File: src/rtl/id_ex_stage.sv
// ID/EX pipeline register: picks forwarded operands in decode and registers them with decoded control into EX.
// 1-cycle latency; a Stall or Flush loads a zeroed bubble, with saturating stall/flush event counters.
module id_ex_stage #(
  parameter int W     = 32,
  parameter int CNT_W = 16
) (
  input  logic             clk,
  input  logic             rst,
  input  logic             Stall,
  input  logic             Flush,
  input  logic [1:0]       ForwardA,
  input  logic [1:0]       ForwardB,
  input  logic [W-1:0]     RegA_ID,
  input  logic [W-1:0]     RegB_ID,
  input  logic [W-1:0]     ALUResult_EX,
  input  logic [W-1:0]     Result_MEM,
  input  logic [W-1:0]     Result_WB,
  input  logic [W-1:0]     Imm_ID,
  input  logic [W-1:0]     PC_ID,
  input  logic [4:0]       Rd_ID,
  input  logic             RegWrite_ID,
  input  logic             MemRead_ID,
  input  logic             MemWrite_ID,
  input  logic             ALUSrc_ID,
  input  logic             RPzero_ID,
  input  logic [3:0]       ALUOp_ID,
  input  logic [1:0]       WBSel_ID,
  output logic [W-1:0]     OpA_EX,
  output logic [W-1:0]     OpB_EX,
  output logic [W-1:0]     Imm_EX,
  output logic [W-1:0]     PC_EX,
  output logic [4:0]       Rd_EX,
  output logic             RegWrite_EX,
  output logic             MemRead_EX,
  output logic             MemWrite_EX,
  output logic             ALUSrc_EX,
  output logic             RPzero_EX,
  output logic [3:0]       ALUOp_EX,
  output logic [1:0]       WBSel_EX,
  output logic             Valid_EX,
  output logic [CNT_W-1:0] StallCount,
  output logic [CNT_W-1:0] FlushCount
);

  logic [W-1:0]     op_a_next, op_b_next;
  logic [W-1:0]     op_a_d, op_b_d, imm_d, pc_d;
  logic [W-1:0]     op_a_q, op_b_q, imm_q, pc_q;
  logic [4:0]       rd_d, rd_q;
  logic             reg_write_d, mem_read_d, mem_write_d, alu_src_d, rpzero_d, valid_d;
  logic             reg_write_q, mem_read_q, mem_write_q, alu_src_q, rpzero_q, valid_q;
  logic [3:0]       alu_op_d, alu_op_q;
  logic [1:0]       wb_sel_d, wb_sel_q;
  logic [CNT_W-1:0] stall_cnt_d, stall_cnt_q, flush_cnt_d, flush_cnt_q;
  logic             bubble;

  always_comb begin
    op_a_next = RegA_ID;
    case (ForwardA)
      2'b00: op_a_next = RegA_ID;
      2'b01: op_a_next = ALUResult_EX;
      2'b10: op_a_next = Result_MEM;
      2'b11: op_a_next = Result_WB;
    endcase
  end

  always_comb begin
    op_b_next = RegB_ID;
    case (ForwardB)
      2'b00: op_b_next = RegB_ID;
      2'b01: op_b_next = ALUResult_EX;
      2'b10: op_b_next = Result_MEM;
      2'b11: op_b_next = Result_WB;
    endcase
  end

  assign bubble = Flush | Stall;

  // A bubble clears every field so nothing downstream can match it for forwarding or load-use.
  always_comb begin
    op_a_d      = '0;
    op_b_d      = '0;
    imm_d       = '0;
    pc_d        = '0;
    rd_d        = '0;
    reg_write_d = 1'b0;
    mem_read_d  = 1'b0;
    mem_write_d = 1'b0;
    alu_src_d   = 1'b0;
    rpzero_d    = 1'b0;
    alu_op_d    = '0;
    wb_sel_d    = '0;
    valid_d     = 1'b0;
    if (!bubble) begin
      op_a_d      = op_a_next;
      op_b_d      = op_b_next;
      imm_d       = Imm_ID;
      pc_d        = PC_ID;
      rd_d        = Rd_ID;
      reg_write_d = RegWrite_ID;
      mem_read_d  = MemRead_ID;
      mem_write_d = MemWrite_ID;
      alu_src_d   = ALUSrc_ID;
      rpzero_d    = RPzero_ID;
      alu_op_d    = ALUOp_ID;
      wb_sel_d    = WBSel_ID;
      valid_d     = 1'b1;
    end
  end

  // Flush wins over Stall, so a combined event is counted only as a flush.
  always_comb begin
    stall_cnt_d = stall_cnt_q;
    flush_cnt_d = flush_cnt_q;
    if (Flush) begin
      if (flush_cnt_q != {CNT_W{1'b1}}) flush_cnt_d = flush_cnt_q + 1'b1;
    end else if (Stall) begin
      if (stall_cnt_q != {CNT_W{1'b1}}) stall_cnt_d = stall_cnt_q + 1'b1;
    end
  end

  always_ff @(posedge clk) begin
    if (rst) begin
      op_a_q      <= '0;
      op_b_q      <= '0;
      imm_q       <= '0;
      pc_q        <= '0;
      rd_q        <= '0;
      reg_write_q <= 1'b0;
      mem_read_q  <= 1'b0;
      mem_write_q <= 1'b0;
      alu_src_q   <= 1'b0;
      rpzero_q    <= 1'b0;
      alu_op_q    <= '0;
      wb_sel_q    <= '0;
      valid_q     <= 1'b0;
      stall_cnt_q <= '0;
      flush_cnt_q <= '0;
    end else begin
      op_a_q      <= op_a_d;
      op_b_q      <= op_b_d;
      imm_q       <= imm_d;
      pc_q        <= pc_d;
      rd_q        <= rd_d;
      reg_write_q <= reg_write_d;
      mem_read_q  <= mem_read_d;
      mem_write_q <= mem_write_d;
      alu_src_q   <= alu_src_d;
      rpzero_q    <= rpzero_d;
      alu_op_q    <= alu_op_d;
      wb_sel_q    <= wb_sel_d;
      valid_q     <= valid_d;
      stall_cnt_q <= stall_cnt_d;
      flush_cnt_q <= flush_cnt_d;
    end
  end

  assign OpA_EX      = op_a_q;
  assign OpB_EX      = op_b_q;
  assign Imm_EX      = imm_q;
  assign PC_EX       = pc_q;
  assign Rd_EX       = rd_q;
  assign RegWrite_EX = reg_write_q;
  assign MemRead_EX  = mem_read_q;
  assign MemWrite_EX = mem_write_q;
  assign ALUSrc_EX   = alu_src_q;
  assign RPzero_EX   = rpzero_q;
  assign ALUOp_EX    = alu_op_q;
  assign WBSel_EX    = wb_sel_q;
  assign Valid_EX    = valid_q;
  assign StallCount  = stall_cnt_q;
  assign FlushCount  = flush_cnt_q;

endmodule

File: config.mk
export PLATFORM = ihp-sg13g2
export DESIGN_NAME = id_ex_stage
export DESIGN_NICKNAME = d
export VERILOG_FILES = /design/src/rtl/id_ex_stage.sv
export SDC_FILE = /design/constraint.sdc
export NUM_CORES = 1
export LEC_CHECK = 0
export BUFFER_PORTS_ARGS = -buffer_cell sg13g2_buf_4
export CORE_ASPECT_RATIO = 0.5
export CORE_MARGIN = 20
export CORE_UTILIZATION = 27
export CTS_CLUSTER_SIZE = 5
export DETAILED_ROUTE_END_ITERATION = 7
export RECOVER_POWER = 25
export REMOVE_ABC_BUFFERS = 1
export SLEW_MARGIN = 0
export SYNTH_ARGS = -nofsm -noshare
export SYNTH_HDL_FRONTEND = slang
export SYNTH_SLANG_ARGS = --single-unit
File: constraint.sdc
create_clock -name clk -period 2.1 [get_ports clk]
set_input_delay 0.105 -clock clk [delete_from_list [all_inputs] [get_ports clk]]
set_output_delay 0.105 -clock clk [all_outputs]
set_load 0.005 [all_outputs]
==> results of run 1 <==
[cell families after synthesis]
kind of cell / after synthesis / share of synthesized area, %
xor+xnor: 4 / 0.400
flops: 177 / 59.8
compound gates: 31 / 2.01
buf+inv: 58 / 3.48
simple gates: 257 / 16.8
other cells: 1 / 0.0501
mux: 69 / 17.4
[synthesized netlist by cell type]
| cell | instances |
|---|---|
| nand2_1 | 9 |
| buf_1 | 21 |
| a221oi_1 | 2 |
| or4_1 | 1 |
| nand3_1 | 15 |
| nor4_1 | 4 |
| mux2_1 | 5 |
| nor4_2 | 2 |
| nor2b_1 | 11 |
| nor3_1 | 20 |
| tiehi | 1 |
| nand2b_2 | 1 |
| buf_8 | 2 |
| dfrbpq_1 | 177 |
| nor3_2 | 2 |
| buf_2 | 19 |
| buf_4 | 5 |
| and4_1 | 6 |
| nand3b_1 | 4 |
| and3_1 | 2 |
| a21oi_1 | 18 |
| inv_1 | 11 |
| nand4_1 | 10 |
| nor2_1 | 14 |
| and2_1 | 149 |
| nor2_2 | 1 |
| o21ai_1 | 11 |
| or2_1 | 2 |
| xor2_1 | 2 |
| mux4_1 | 64 |
| or3_1 | 3 |
| or3_2 | 1 |
| xnor2_1 | 2 |
[power by group through the flow]
| stage | logic, mW | registers, mW | clock network (mW) |
|---|---|---|---|
| after floorplan | 0.244 | 4.73 | 0 |
| after global placement | 0.717 | 4.73 | 0 |
| after detailed placement | 0.727 | 4.73 | 0 |
| after CTS | 0.831 | 4.70 | 4.76 |
| after global routing | 0.870 | 4.70 | 4.91 |
| final | 0.816 | 4.69 | 4.70 |
[state kept, by name (all words and copies together) (netlist names)]
| name | cells |
|---|---|
| RegWrite_EX | 1 |
| FlushCount | 16 |
| ALUSrc_EX | 1 |
| ALUOp_EX | 4 |
| WBSel_EX | 2 |
| Imm_EX | 32 |
| Rd_EX | 5 |
| OpA_EX | 32 |
| MemWrite_EX | 1 |
| StallCount | 16 |
| RPzero_EX | 1 |
| OpB_EX | 32 |
| Valid_EX | 1 |
| PC_EX | 32 |
| MemRead_EX | 1 |
[critical path: stages, from the launching register on]
cell	delay [ns]
dfrbpq_1	0.26
nand4_1	0.36
nor4_2	0.40
nand3b_1	0.16
mux2_1	0.16
[through the flow]
step / setup slack, ns / power (mW) / hold slack [ns] / setup TNS, ns / instance area [µm²]
after floorplan: -2.03 / 4.97 / 0.158 / -274.55 / 15300
after global placement: 0.764 / 5.44 / 0.255 / 0 / 21900
after detailed placement: 0.694 / 5.46 / 0.256 / 0 / 21900
after CTS: 0.675 / 10.3 / 0.0314 / 0 / 25500
after global routing: 0.560 / 10.5 / 0.0668 / 0 / 25200
final: 0.637 / 10.2 / 0.0638 / 0 / 25200
[layer usage]
layer   part of all wire (%)  GRT usage, %  vias to the layer above  wire length (µm)
Metal4                   2.4         0.108                        2              1110
Metal2                    74          26.5                     3240             34000
Metal5                0.0044             0                        -                 2
Metal3                    23          6.92                      172             10800
Metal1                     -             -                     3633                 -
[cell usage in the layout, fill, tap and decap left out, types with 15 or more instances in the layout]
master,n
buf_1,93
and2_1,149
dlygate4sd2_1,45
mux4_1,64
dfrbpq_1,177
a21oi_1,18
inv_1,26
nand3_1,15
buf_16,49
nor3_1,20
tiehi,177
buf_4,336
dlygate4sd3_1,81
[worst min-delay path by stage]
| stage | start | endpoint | slack [ns] |
|---|---|---|---|
| detailed placement | Imm_ID[9] | Imm_EX[9]$_SDFF_PP0_ | 0.26 |
| CTS | Flush | FlushCount[0]$_SDFFE_PP0P_ | 0.03 |
| global placement | Imm_ID[9] | Imm_EX[9]$_SDFF_PP0_ | 0.25 |
| floorplan | rst | FlushCount[11]$_SDFFE_PP0P_ | 0.16 |
| global route | Flush | FlushCount[0]$_SDFFE_PP0P_ | 0.07 |
| finish | Flush | FlushCount[0]$_SDFFE_PP0P_ | 0.06 |
[area by class of cell]
cell class	instances	share of cell area, %
Clock buffer	49	8.82
Timing Repair Buffer	557	30.0
Inverter	11	0.238
Tie cell	177	5.10
Clock inverter	15	0.324
Multi-Input combinational cell	361	21.1
Sequential cell	177	34.4
==> summary.md, run 1 <==
| Metric | Value |
|---|---|
| Die area | `between 70000 and 80000 µm²` |
| Antenna violations before repair | `0` |
| Drt first pass iters | `5` |
| Post-route ant nets | `0` |
| Final Hold Vio Count | `0` |
| Mapped Cells | `slightly below 600` |
| TritonCTS buffer count | `49` |
| Setup CP Type | `flip-flop to flip-flop` |
| Leak | `about 1900 nW` |
| Placeable core region | `approximately 52000 µm²` |
| Syn Std Cell Area | `14500 µm²` |
| Die W | `between 300 and 400 µm` |
| GRT overflow | `0` |
| Net Sw Frac | `between 10% and 20%` |
| Largest cells by area after synthesis | `dfrbpq_1 (60%), mux4_1 (17%), and2_1 (9.3%), nor3_1 (1.3%), buf_2 (1.2%)` |
| Endpoint type of the worst setup path | `flip-flop` |
| Largest net degree at the start of global routing | `17` |
| Max Cap Viol | `0` |
| Htree depth | `5` |
| Final period utilization | `between 60% and 70%` |
| RSZ-0062 raised after global routing | `no` |
| Reg2reg start | `StallCount[0]$_SDFFE_PP0P_` |
| Root Driver | `buf_16` |
| Tap cells | `0` |
| Cells on worst reg2reg path | `4` |
| Filler cells | `between 2000 and 3000` |
| Synth top area share | `59.8%` |
| Final Non-Filler Cells | `1347` |
| # rows | `42` |
| Fraction of layout cells with a size suffix above 1 | `between 20 and 30%` |
| FMAX | `around 680 MHz` |
| Slew Viols, Final | `0` |
| Total area of sequential cells | `around 8700 µm²` |
| Worst path required time | `2.27 ns` |
| Final Setup Violations | `0` |
| First-pass GRT wire length | `~64000 µm` |
| Yosys top cell by area | `dfrbpq_1` |
| PostCTS Resize Cnt | `0` |
| Max-fanout violation count | `1` |
| Remaining DRCs | `0` |
| Placed cells | `approximately 1200` |
| Outcome | `complete, but fails checks` |
| Nets | `1582` |
| Post-DP HPWL | `roughly 38000 µm` |
| Part of the Yosys area used for sequential elements | `around 60%` |
| Clock Power Share | `46.1%` |
| Longest Clk Path Bufs | `3` |
| R2r setup slk | `around 0.64 ns` |
| Fin util | `between 40% and 50%` |
| Clk slew on worst S/H paths | `about 0.020 ns` |
| Vias per inst | `5.23` |
| Number of buffers added on ports | `424` |
| CP arrival | `between 1.5 and 2 ns` |
| Comb pwr share | `8.0%` |
| Setup crit end | `StallCount[6]$_SDFFE_PP0P_` |
| Clock latency on the worst-skew pair | `around 0.29 ns` |
| Seq pwr share | `between 40% and 50%` |
| Hold depth | `3` |
| Via count | `7047` |
| Clock sink count | `177` |
| Slew margin rel. | `~83%` |
| # IOs | `425` |
| Min-delay worst type | `input pin to flip-flop` |
| R2R Path End | `StallCount[6]$_SDFFE_PP0P_` |
| GPL Wtd Cong | `0.494` |
| Die span in y | `roughly 200 µm` |
| Clock Skew | `~0.0066 ns` |
| Total track usage | `7.81%` |
| Iteration-0 DRC Markers | `around 470` |
| Area taken by multi-input logic gates | `between 5000 and 6000 µm²` |
| Sw Pwr | `~1.6 mW` |
| Least-Margin Pin Slew | `between 0.4 and 0.5 ns` |
| Synth cell types | `33` |
| Number of diodes | `0` |
| YS warnings | `1` |
| Peak VDD IR | `between 6 and 7 mV` |
| FF+latch count, synth | `about 180` |
| Via count of the first global-routing pass | `a little over 7000` |
| Int Power | `8.61 mW` |
| Synthesis-to-finish area growth | `73.8%` |
| Total wire length | `roughly 46000 µm` |
| Startpoint Class | `flip-flop` |
| Post-cts hold buffer count | `81` |
| Routed len/inst | `~34 µm` |
| Post-CTS setup buffer count | `0` |
| CTS tree | `built` |
| Critical Path Fanout Max | `8` |
| Crit path time final | `1.46 ns` |
| Failing checks | `max-fanout violations` |
| Mean Syn Cell Area | `about 24 µm²` |
| Critical path startpoint | `StallCount[0]$_SDFFE_PP0P_` |
| Initial Util | `27.9%` |
| PD cells | `405 nW/µm²` |
(Power assumes the default switching activity.)
==> run 2, diff against run 1 <==
--- a/config.mk
+++ b/config.mk
@@ -5,6 +5,7 @@
 export SDC_FILE = /design/constraint.sdc
 export NUM_CORES = 1
 export LEC_CHECK = 0
+export ABC_AREA = 1
 export BUFFER_PORTS_ARGS = -buffer_cell sg13g2_buf_4
 export CORE_ASPECT_RATIO = 0.5
 export CORE_MARGIN = 20
==> constraint.sdc (replaced) <==
create_clock -name clk -period 1.4 [get_ports clk]
set_input_delay 0.07 -clock clk [delete_from_list [all_inputs] [get_ports clk]]
set_output_delay 0.07 -clock clk [all_outputs]
set_load 0.005 [all_outputs]
==> run 2 against run 1 <==
Core utilization up 6.7 points. Sequential power up 50%. Routed wire length up 12%. The run ends with max-fanout violations, negative setup slack unresolved. Register-to-register slack worse by 0.70 ns. Cell area up 4.3%. Global-route usage up 1.6 points. Via count up 22%. Clock skew down 0.0051 ns. Maximum frequency down 0.18%.
==> summary.md, run 2 <==
| Metric | Value |
|---|---|
| Slew margin rel. | `83.7%` |
| Reg2reg start | `FlushCount[1]$_SDFFE_PP0P_` |
| Final period utilization | `105%` |
| Setup TNS | `-0.530 ns` |
| Die area | `70200 µm²` |
| Final Hold Vio Count | `0` |
| YS warnings | `1` |
| Cells on worst reg2reg path | `12` |
| First-pass GRT wire length | `around 73000 µm` |
| Mean Syn Cell Area | `19.6 µm²` |
| Clock sink count | `~180` |
| Die W | `355 µm` |
| Largest net degree at the start of global routing | `17` |
| Failing checks | `max-fanout violations, negative setup slack` |
| R2r setup slk | `-0.07 ns` |
| Part of the Yosys area used for sequential elements | `64.7%` |
| # rows | `40` |
| Vias per inst | `~5.4` |
| PD cells | `588 nW/µm²` |
| Yosys top cell by area | `dfrbpq_1` |
| # IOs | `between 400 and 500` |
| Via count | `between 8000 and 9000` |
| Filler cells | `about 2400` |
| Largest cells by area after synthesis | `dfrbpq_1 (65%), a22oi_1 (10%), a21oi_1 (5.8%), nor2b_1 (5.6%), buf_1 (2.4%)` |
| Nets | `about 1800` |
| Total area of sequential cells | `approximately 8700 µm²` |
| Initial Util | `roughly 28%` |
| Highest-count cells in the layout ignoring fill and taps | `buf_4 (350), tiehi (177), dfrbpq_1 (172)` |
| Mapped Cells | `between 600 and 700` |
| Max Cap Viol | `0` |
| CTS tree | `built` |
| Critical path startpoint | `FlushCount[1]$_SDFFE_PP0P_` |
| Hold worst-path end | `OpA_EX[1]$_SDFF_PP0_` |
| FMAX | `683 MHz` |
| Hold depth | `3` |
| Area taken by multi-input logic gates | `about 4200 µm²` |
| Root Driver | `buf_16` |
| Drt first pass iters | `5` |
| Syn Std Cell Area | `between 10000 and 15000 µm²` |
| Via count of the first global-routing pass | `approximately 8600` |
| Critical Path Fanout Max | `7` |
| Longest Clk Path Bufs | `3` |
| Clk slew on worst S/H paths | `approximately 0.020 ns` |
| Htree depth | `5` |
| Tot Pwr | `between 15 and 20 mW` |
| Least-Margin Pin Slew | `approximately 0.4 ns` |
| Peak VDD IR | `7.60 mV` |
| Synth cell types | `28` |
| Placeable core region | `between 40000 and 50000 µm²` |
| Synth cell count leaders | `dfrbpq_1 (177), a22oi_1 (128), a21oi_1 (85)` |
| Post-route ant nets | `0` |
| Max-fanout violation count | `1` |
| Most common cell after layout, fill and taps aside | `buf_4` |
| RSZ-0062 raised after global routing | `yes` |
| Synth top area share | `between 60% and 70%` |
| Number of buffers added on ports | `424` |
| GPL Wtd Cong | `0.572` |
| Post-synth top flop | `dfrbpq_1` |
| Number of diodes | `0` |
| Startpoint Class | `flip-flop` |
| CP arrival | `~1.6 ns` |
| Min-delay worst type | `input pin to flip-flop` |
| GRT overflow | `0` |
| Final Setup Violations | `14` |
| Slew Viols, Final | `0` |
| FF+latch count, synth | `around 180` |
| Worst path required time | `approximately 1.6 ns` |
| Hold Crit Start | `Result_WB[1]` |
| Clock Skew | `0.00151 ns` |
| Post-DP HPWL | `around 41000 µm` |
| TritonCTS buffer count | `between 40 and 50` |
| Total wire length | `~52000 µm` |
| Most common cell in the synthesized netlist | `dfrbpq_1` |
| Iteration-0 DRC Markers | `between 800 and 900` |
| Hold_ws | `between 0.015 and 0.02 ns` |
| Fraction of layout cells with a size suffix above 1 | `a little under 30%` |
| Setup ws final | `-0.0652 ns` |
| Leak | `around 1600 nW` |
| Synthesis-to-finish area growth | `96.0%` |
| Setup CP Type | `flip-flop to flip-flop` |
| Endpoint type of the worst setup path | `flip-flop` |
| Antenna violations before repair | `0` |
| R2R Path End | `FlushCount[7]$_SDFFE_PP0P_` |
| Routed len/inst | `between 30 and 40 µm` |
| Outcome | `complete, but fails checks` |
| Die span in y | `between 150 and 200 µm` |
| Crit path time final | `between 1 and 1.5 ns` |
| Clock latency on the worst-skew pair | `~0.29 ns` |
| Remaining DRCs | `0` |
| Tap cells | `0` |
| Total track usage | `under 10%` |
[run 2: cell count changes after synthesis, sizes merged, moves of 6 or more]
| cell | previous run | this run |
|---|---|---|
| mux4 | 64 | 0 |
| a22oi | 0 | 128 |
| nand4 | 10 | 2 |
| nor4 | 6 | 0 |
| nor2b | 11 | 83 |
| xnor2 | 2 | 10 |
| o21ai | 11 | 3 |
| inv | 11 | 33 |
| nand2 | 9 | 48 |
| and4 | 6 | 0 |
| and2 | 149 | 5 |
| a21oi | 18 | 89 |
| nor3 | 22 | 16 |
[run 2: cell type report]
cell class	count	share of cell area (%)
clock buffers	49	8.46
multi-input cells	425	16.2
clock inverters	15	0.311
inverters	33	0.711
repair buffers	708	36.4
tie cells	177	4.89
flip-flops and latches	177	33.0
[run 2: logic make-up after synthesis]
family	share of synthesized area, %
AO/OA/AOI/OAI	17.2
XOR/XNOR	1.19
buffers and inverters	4.47
flip-flops	64.7
other	0.0541
AND/OR/NAND/NOR	12.4
[run 2: per-layer routing]
layer	track usage [%]	vias up	routed length [µm]
Metal5	0	-	60
Metal4	1.61	8	4440
Metal3	9.92	457	14900
Metal2	28.4	3968	32300
Metal1	-	4190	-
[run 2: worst max path at each step]
stage / slack (ns) / endpoint / cells after the start
4_1_cts: -0.06 / FlushCount[8]$_SDFFE_PP0P_ / 12
3_5_place_dp: -0.07 / FlushCount[8]$_SDFFE_PP0P_ / 12
5_1_grt: -0.20 / FlushCount[2]$_SDFFE_PP0P_ / 11
6_report: -0.07 / FlushCount[7]$_SDFFE_PP0P_ / 12
3_3_place_gp: 0.03 / FlushCount[9]$_SDFFE_PP0P_ / 12
2_1_floorplan: -0.34 / FlushCount[10]$_SDFFE_PP0P_ / 10
[run 2: what timing repair did]
action                                 4_1_cts  5_1_grt
setup endpoints to repair                   17       37
pin swaps                                    1        7
endpoints found under the hold margin      124        0
gates resized for setup                     11       29
setup buffers                                3        7
hold buffers                               164        0
[run 2: metrics by stage]
step	instance area, µm²	std cells	util (%)	setup slack (ns)
detailed placement	21400	1346	44.9	-0.0667
global placement	21400	1345	44.9	0.0320
floorplan	14300	812	-	-0.341
global route	26300	1584	55.2	-0.197
finish	26300	1584	55.2	-0.0652
CTS	26400	1577	55.5	-0.0627
[run 2: worst max-delay path: stages, from the launching register on]
cell and delay [ns]:
dfrbpq_2 0.18, nand2_2 0.06, nor3_2 0.10, nand4_1 0.17, nor3_2 0.10, nand3_1 0.13
nor3_2 0.11, nand3_1 0.12, buf_4 0.12, buf_1 0.08, nand2_2 0.05, nand2_2 0.05
nor2b_1 0.07
[run 2: where the power goes]
group / switching (mW) / internal (mW)
sequential: 0.0227 / 7.01
combinational: 0.521 / 0.831
clock: 1.96 / 5.10
total: 2.50 / 12.9
==> run 3, diff against run 2 <==
--- a/config.mk
+++ b/config.mk
@@ -8,7 +8,6 @@
 export ABC_AREA = 1
 export BUFFER_PORTS_ARGS = -buffer_cell sg13g2_buf_4
 export CORE_ASPECT_RATIO = 0.5
-export CORE_MARGIN = 20
 export CORE_UTILIZATION = 27
 export CTS_CLUSTER_SIZE = 5
 export DETAILED_ROUTE_END_ITERATION = 7
==> run 3 against run 2 <==
The flow still finishes with violations (max-fanout violations, negative setup slack). Global-route usage decreased by 0.080 points. Maximum frequency is 6.0% lower. Sequential share of layout area up 0.39 points. Cell count is 1.4% lower. First-iteration DRC count is 14% lower. Count of clock-buffer cells in the layout unchanged. Hold slack better by 0.0040 ns. Largest cell class unchanged. Highest routed layer unchanged. Routed wire length down 4.2%. Worst setup slack got worse by 0.094 ns. Cell area shrank 1.2%. Core utilization decreased by 2.0 points.
==> summary.md, run 3 (same netlist as run 2, synthesis figures left out) <==
| Metric | Value |
|---|---|
| Most common cell after layout, fill and taps aside | `buf_4` |
| Hold_ws | `between 0.02 and 0.025 ns` |
| Longest Clk Path Bufs | `3` |
| Least-Margin Pin Slew | `roughly 0.43 ns` |
| Metal3 wire len | `14900 µm` |
| Die W | `~350 µm` |
| Slew margin rel. | `between 80% and 90%` |
| Peak VDD IR | `around 9.2 mV` |
| First-pass GRT wire length | `69600 µm` |
| Largest net degree at the start of global routing | `17` |
| Setup ws final | `-0.159 ns` |
| Hold depth | `3` |
| Final period utilization | `111%` |
| Clk slew on worst S/H paths | `~0.020 ns` |
| Iteration-0 DRC Markers | `around 740` |
| Max Cap Viol | `0` |
| # IOs | `between 400 and 500` |
| Clock Skew | `about 0.0018 ns` |
| Routed len/inst | `approximately 32 µm` |
| Crit path time final | `approximately 1.6 ns` |
| Filler cells | `between 2000 and 3000` |
| Placeable core region | `between 40000 and 50000 µm²` |
| Drt first pass iters | `4` |
| Die area | `67400 µm²` |
| R2r setup slk | `-0.09 ns` |
| Highest-count cells in the layout ignoring fill and taps | `buf_4 (343), tiehi (177), dfrbpq_1 (175)` |
| Min-delay worst type | `input pin to flip-flop` |
| Tap cells | `0` |
| CP arrival | `approximately 1.7 ns` |
| Nets | `1797` |
| Failing checks | `max-fanout violations, negative setup slack` |
| Via count | `about 8400` |
| Wl on Metal2 | `about 31000 µm` |
| # rows | `41` |
| Final Setup Violations | `26` |
| Setup TNS | `-1.11 ns` |
| Pre-CTS setup slack | `-0.139 ns` |
| Post-route ant nets | `0` |
| Vias per inst | `5.38` |
| Total track usage | `a little under a tenth` |
| Max-fanout violation count | `1` |
| Antenna violations before repair | `0` |
| Clock sink count | `between 150 and 200` |
| Cells on worst reg2reg path | `11` |
| Number of diodes | `0` |
| Number of buffers added on ports | `roughly 420` |
| Post-DP HPWL | `38400 µm` |
| Critical Path Fanout Max | `8` |
| RSZ-0062 raised after global routing | `yes` |
| Initial Util | `between 20% and 30%` |
| Hold worst-path end | `OpA_EX[3]$_SDFF_PP0_` |
| Worst path required time | `around 1.6 ns` |
| Htree depth | `5` |
| CTS tree | `built` |
| Final Hold Vio Count | `0` |
| Total wire length | `~49000 µm` |
| Startpoint Class | `input pin` |
| Reg2reg start | `FlushCount[1]$_SDFFE_PP0P_` |
| Endpoint type of the worst setup path | `flip-flop` |
| PD cells | `~590 nW/µm²` |
| GRT overflow | `0` |
| R2R Path End | `FlushCount[2]$_SDFFE_PP0P_` |
| Clock latency on the worst-skew pair | `around 0.29 ns` |
| TritonCTS buffer count | `approximately 50` |
| Synthesis-to-finish area growth | `93.5%` |
| Hold Crit Start | `RegA_ID[3]` |
| Remaining DRCs | `0` |
| Root Driver | `buf_16` |
| Fraction of layout cells with a size suffix above 1 | `between 20% and 30%` |
| GPL Wtd Cong | `0.540` |
| Outcome | `complete, but fails checks` |
| Setup CP Type | `input pin to flip-flop` |
| Metal4 wire len | `around 3200 µm` |
| FMAX | `641 MHz` |
| Die span in y | `around 190 µm` |
| Leak | `1690 nW` |
| Via count of the first global-routing pass | `just over 8000` |
| Slew Viols, Final | `0` |
## run 3: changes by cell type in the layout (fill, tap and decap cells not counted), moves of 2 or more
cell | before | now
nor3_1 | 6 | 8
dfrbpq_2 | 5 | 2
buf_8 | 4 | 6
nor2_2 | 6 | 1
nor3_2 | 10 | 8
buf_2 | 18 | 8
a21oi_2 | 6 | 8
buf_4 | 350 | 343
nor2_1 | 14 | 19
dlygate4sd3_1 | 164 | 141
dlygate4sd2_1 | 42 | 57
a21oi_1 | 83 | 81
dfrbpq_1 | 172 | 175
## run 3: cell type report
| cell class | count | area [µm²] | area share, % |
|---|---|---|---|
| inverters | 33 | 185 | 0.713 |
| flip-flops and latches | 177 | 8670 | 33.4 |
| clock inverters | 15 | 81.6 | 0.315 |
| tie cells | 177 | 1280 | 4.95 |
| clock buffers | 49 | 2220 | 8.56 |
| repair buffers | 686 | 9270 | 35.7 |
| multi-input cells | 425 | 4230 | 16.3 |
## run 3: worst max-delay path by stage
stage / slack (ns) / from / end / cells after the start
floorplan: -0.34 / FlushCount[0]$_SDFFE_PP0P_ / FlushCount[10]$_SDFFE_PP0P_ / 10
global placement: -0.03 / FlushCount[2]$_SDFFE_PP0P_ / FlushCount[4]$_SDFFE_PP0P_ / 11
detailed placement: -0.14 / FlushCount[1]$_SDFFE_PP0P_ / FlushCount[5]$_SDFFE_PP0P_ / 11
CTS: -0.07 / FlushCount[1]$_SDFFE_PP0P_ / FlushCount[5]$_SDFFE_PP0P_ / 11
global route: -0.23 / FlushCount[1]$_SDFFE_PP0P_ / FlushCount[2]$_SDFFE_PP0P_ / 11
finish: -0.16 / Stall / OpA_EX[8]$_SDFF_PP0_ / 8
## run 3: layer usage
metal / share of wire (%) / track usage [%] / up-vias
Metal2: 63 / 28.2 / 3880
Metal5: 0.077 / 0 / -
Metal3: 30 / 10.6 / 387
Metal4: 6.4 / 0.487 / 6
Metal1: - / - / 4136
## run 3: power breakdown
part / switching, mW / internal, mW / total (mW)
Combinational: 0.504 / 0.799 / 1.30
Sequential: 0.0224 / 7.01 / 7.03
Clock: 1.96 / 5.10 / 7.06
Total: 2.49 / 12.9 / 15.4
## run 3: critical path: stages
cell and delay (ns):
dlygate4sd3_1 0.37, dlygate4sd2_1 0.24, nor3_1 0.22, inv_1 0.12
buf_8 0.12, buf_2 0.12, a21oi_1 0.08, dlygate4sd3_1 0.38
## run 3: timing repair
action	4_1_cts	5_1_grt
hold endpoints to repair	116	0
hold buffers	141	0
setup endpoints to repair	17	31
pin swaps	1	4
setup buffers	9	7
gates resized for setup	9	20
## run 3: per-stage QoR
stage               utilization (%)  area (µm²)  cells  power (mW)
floorplan                         -       14300    812        7.38
global placement               43.7       21300   1343        8.09
detailed placement             43.7       21300   1343        8.10
CTS                            53.3       26000   1556        15.5
global route                   53.2       26000   1562        15.8
finish                         53.2       26000   1562        15.4
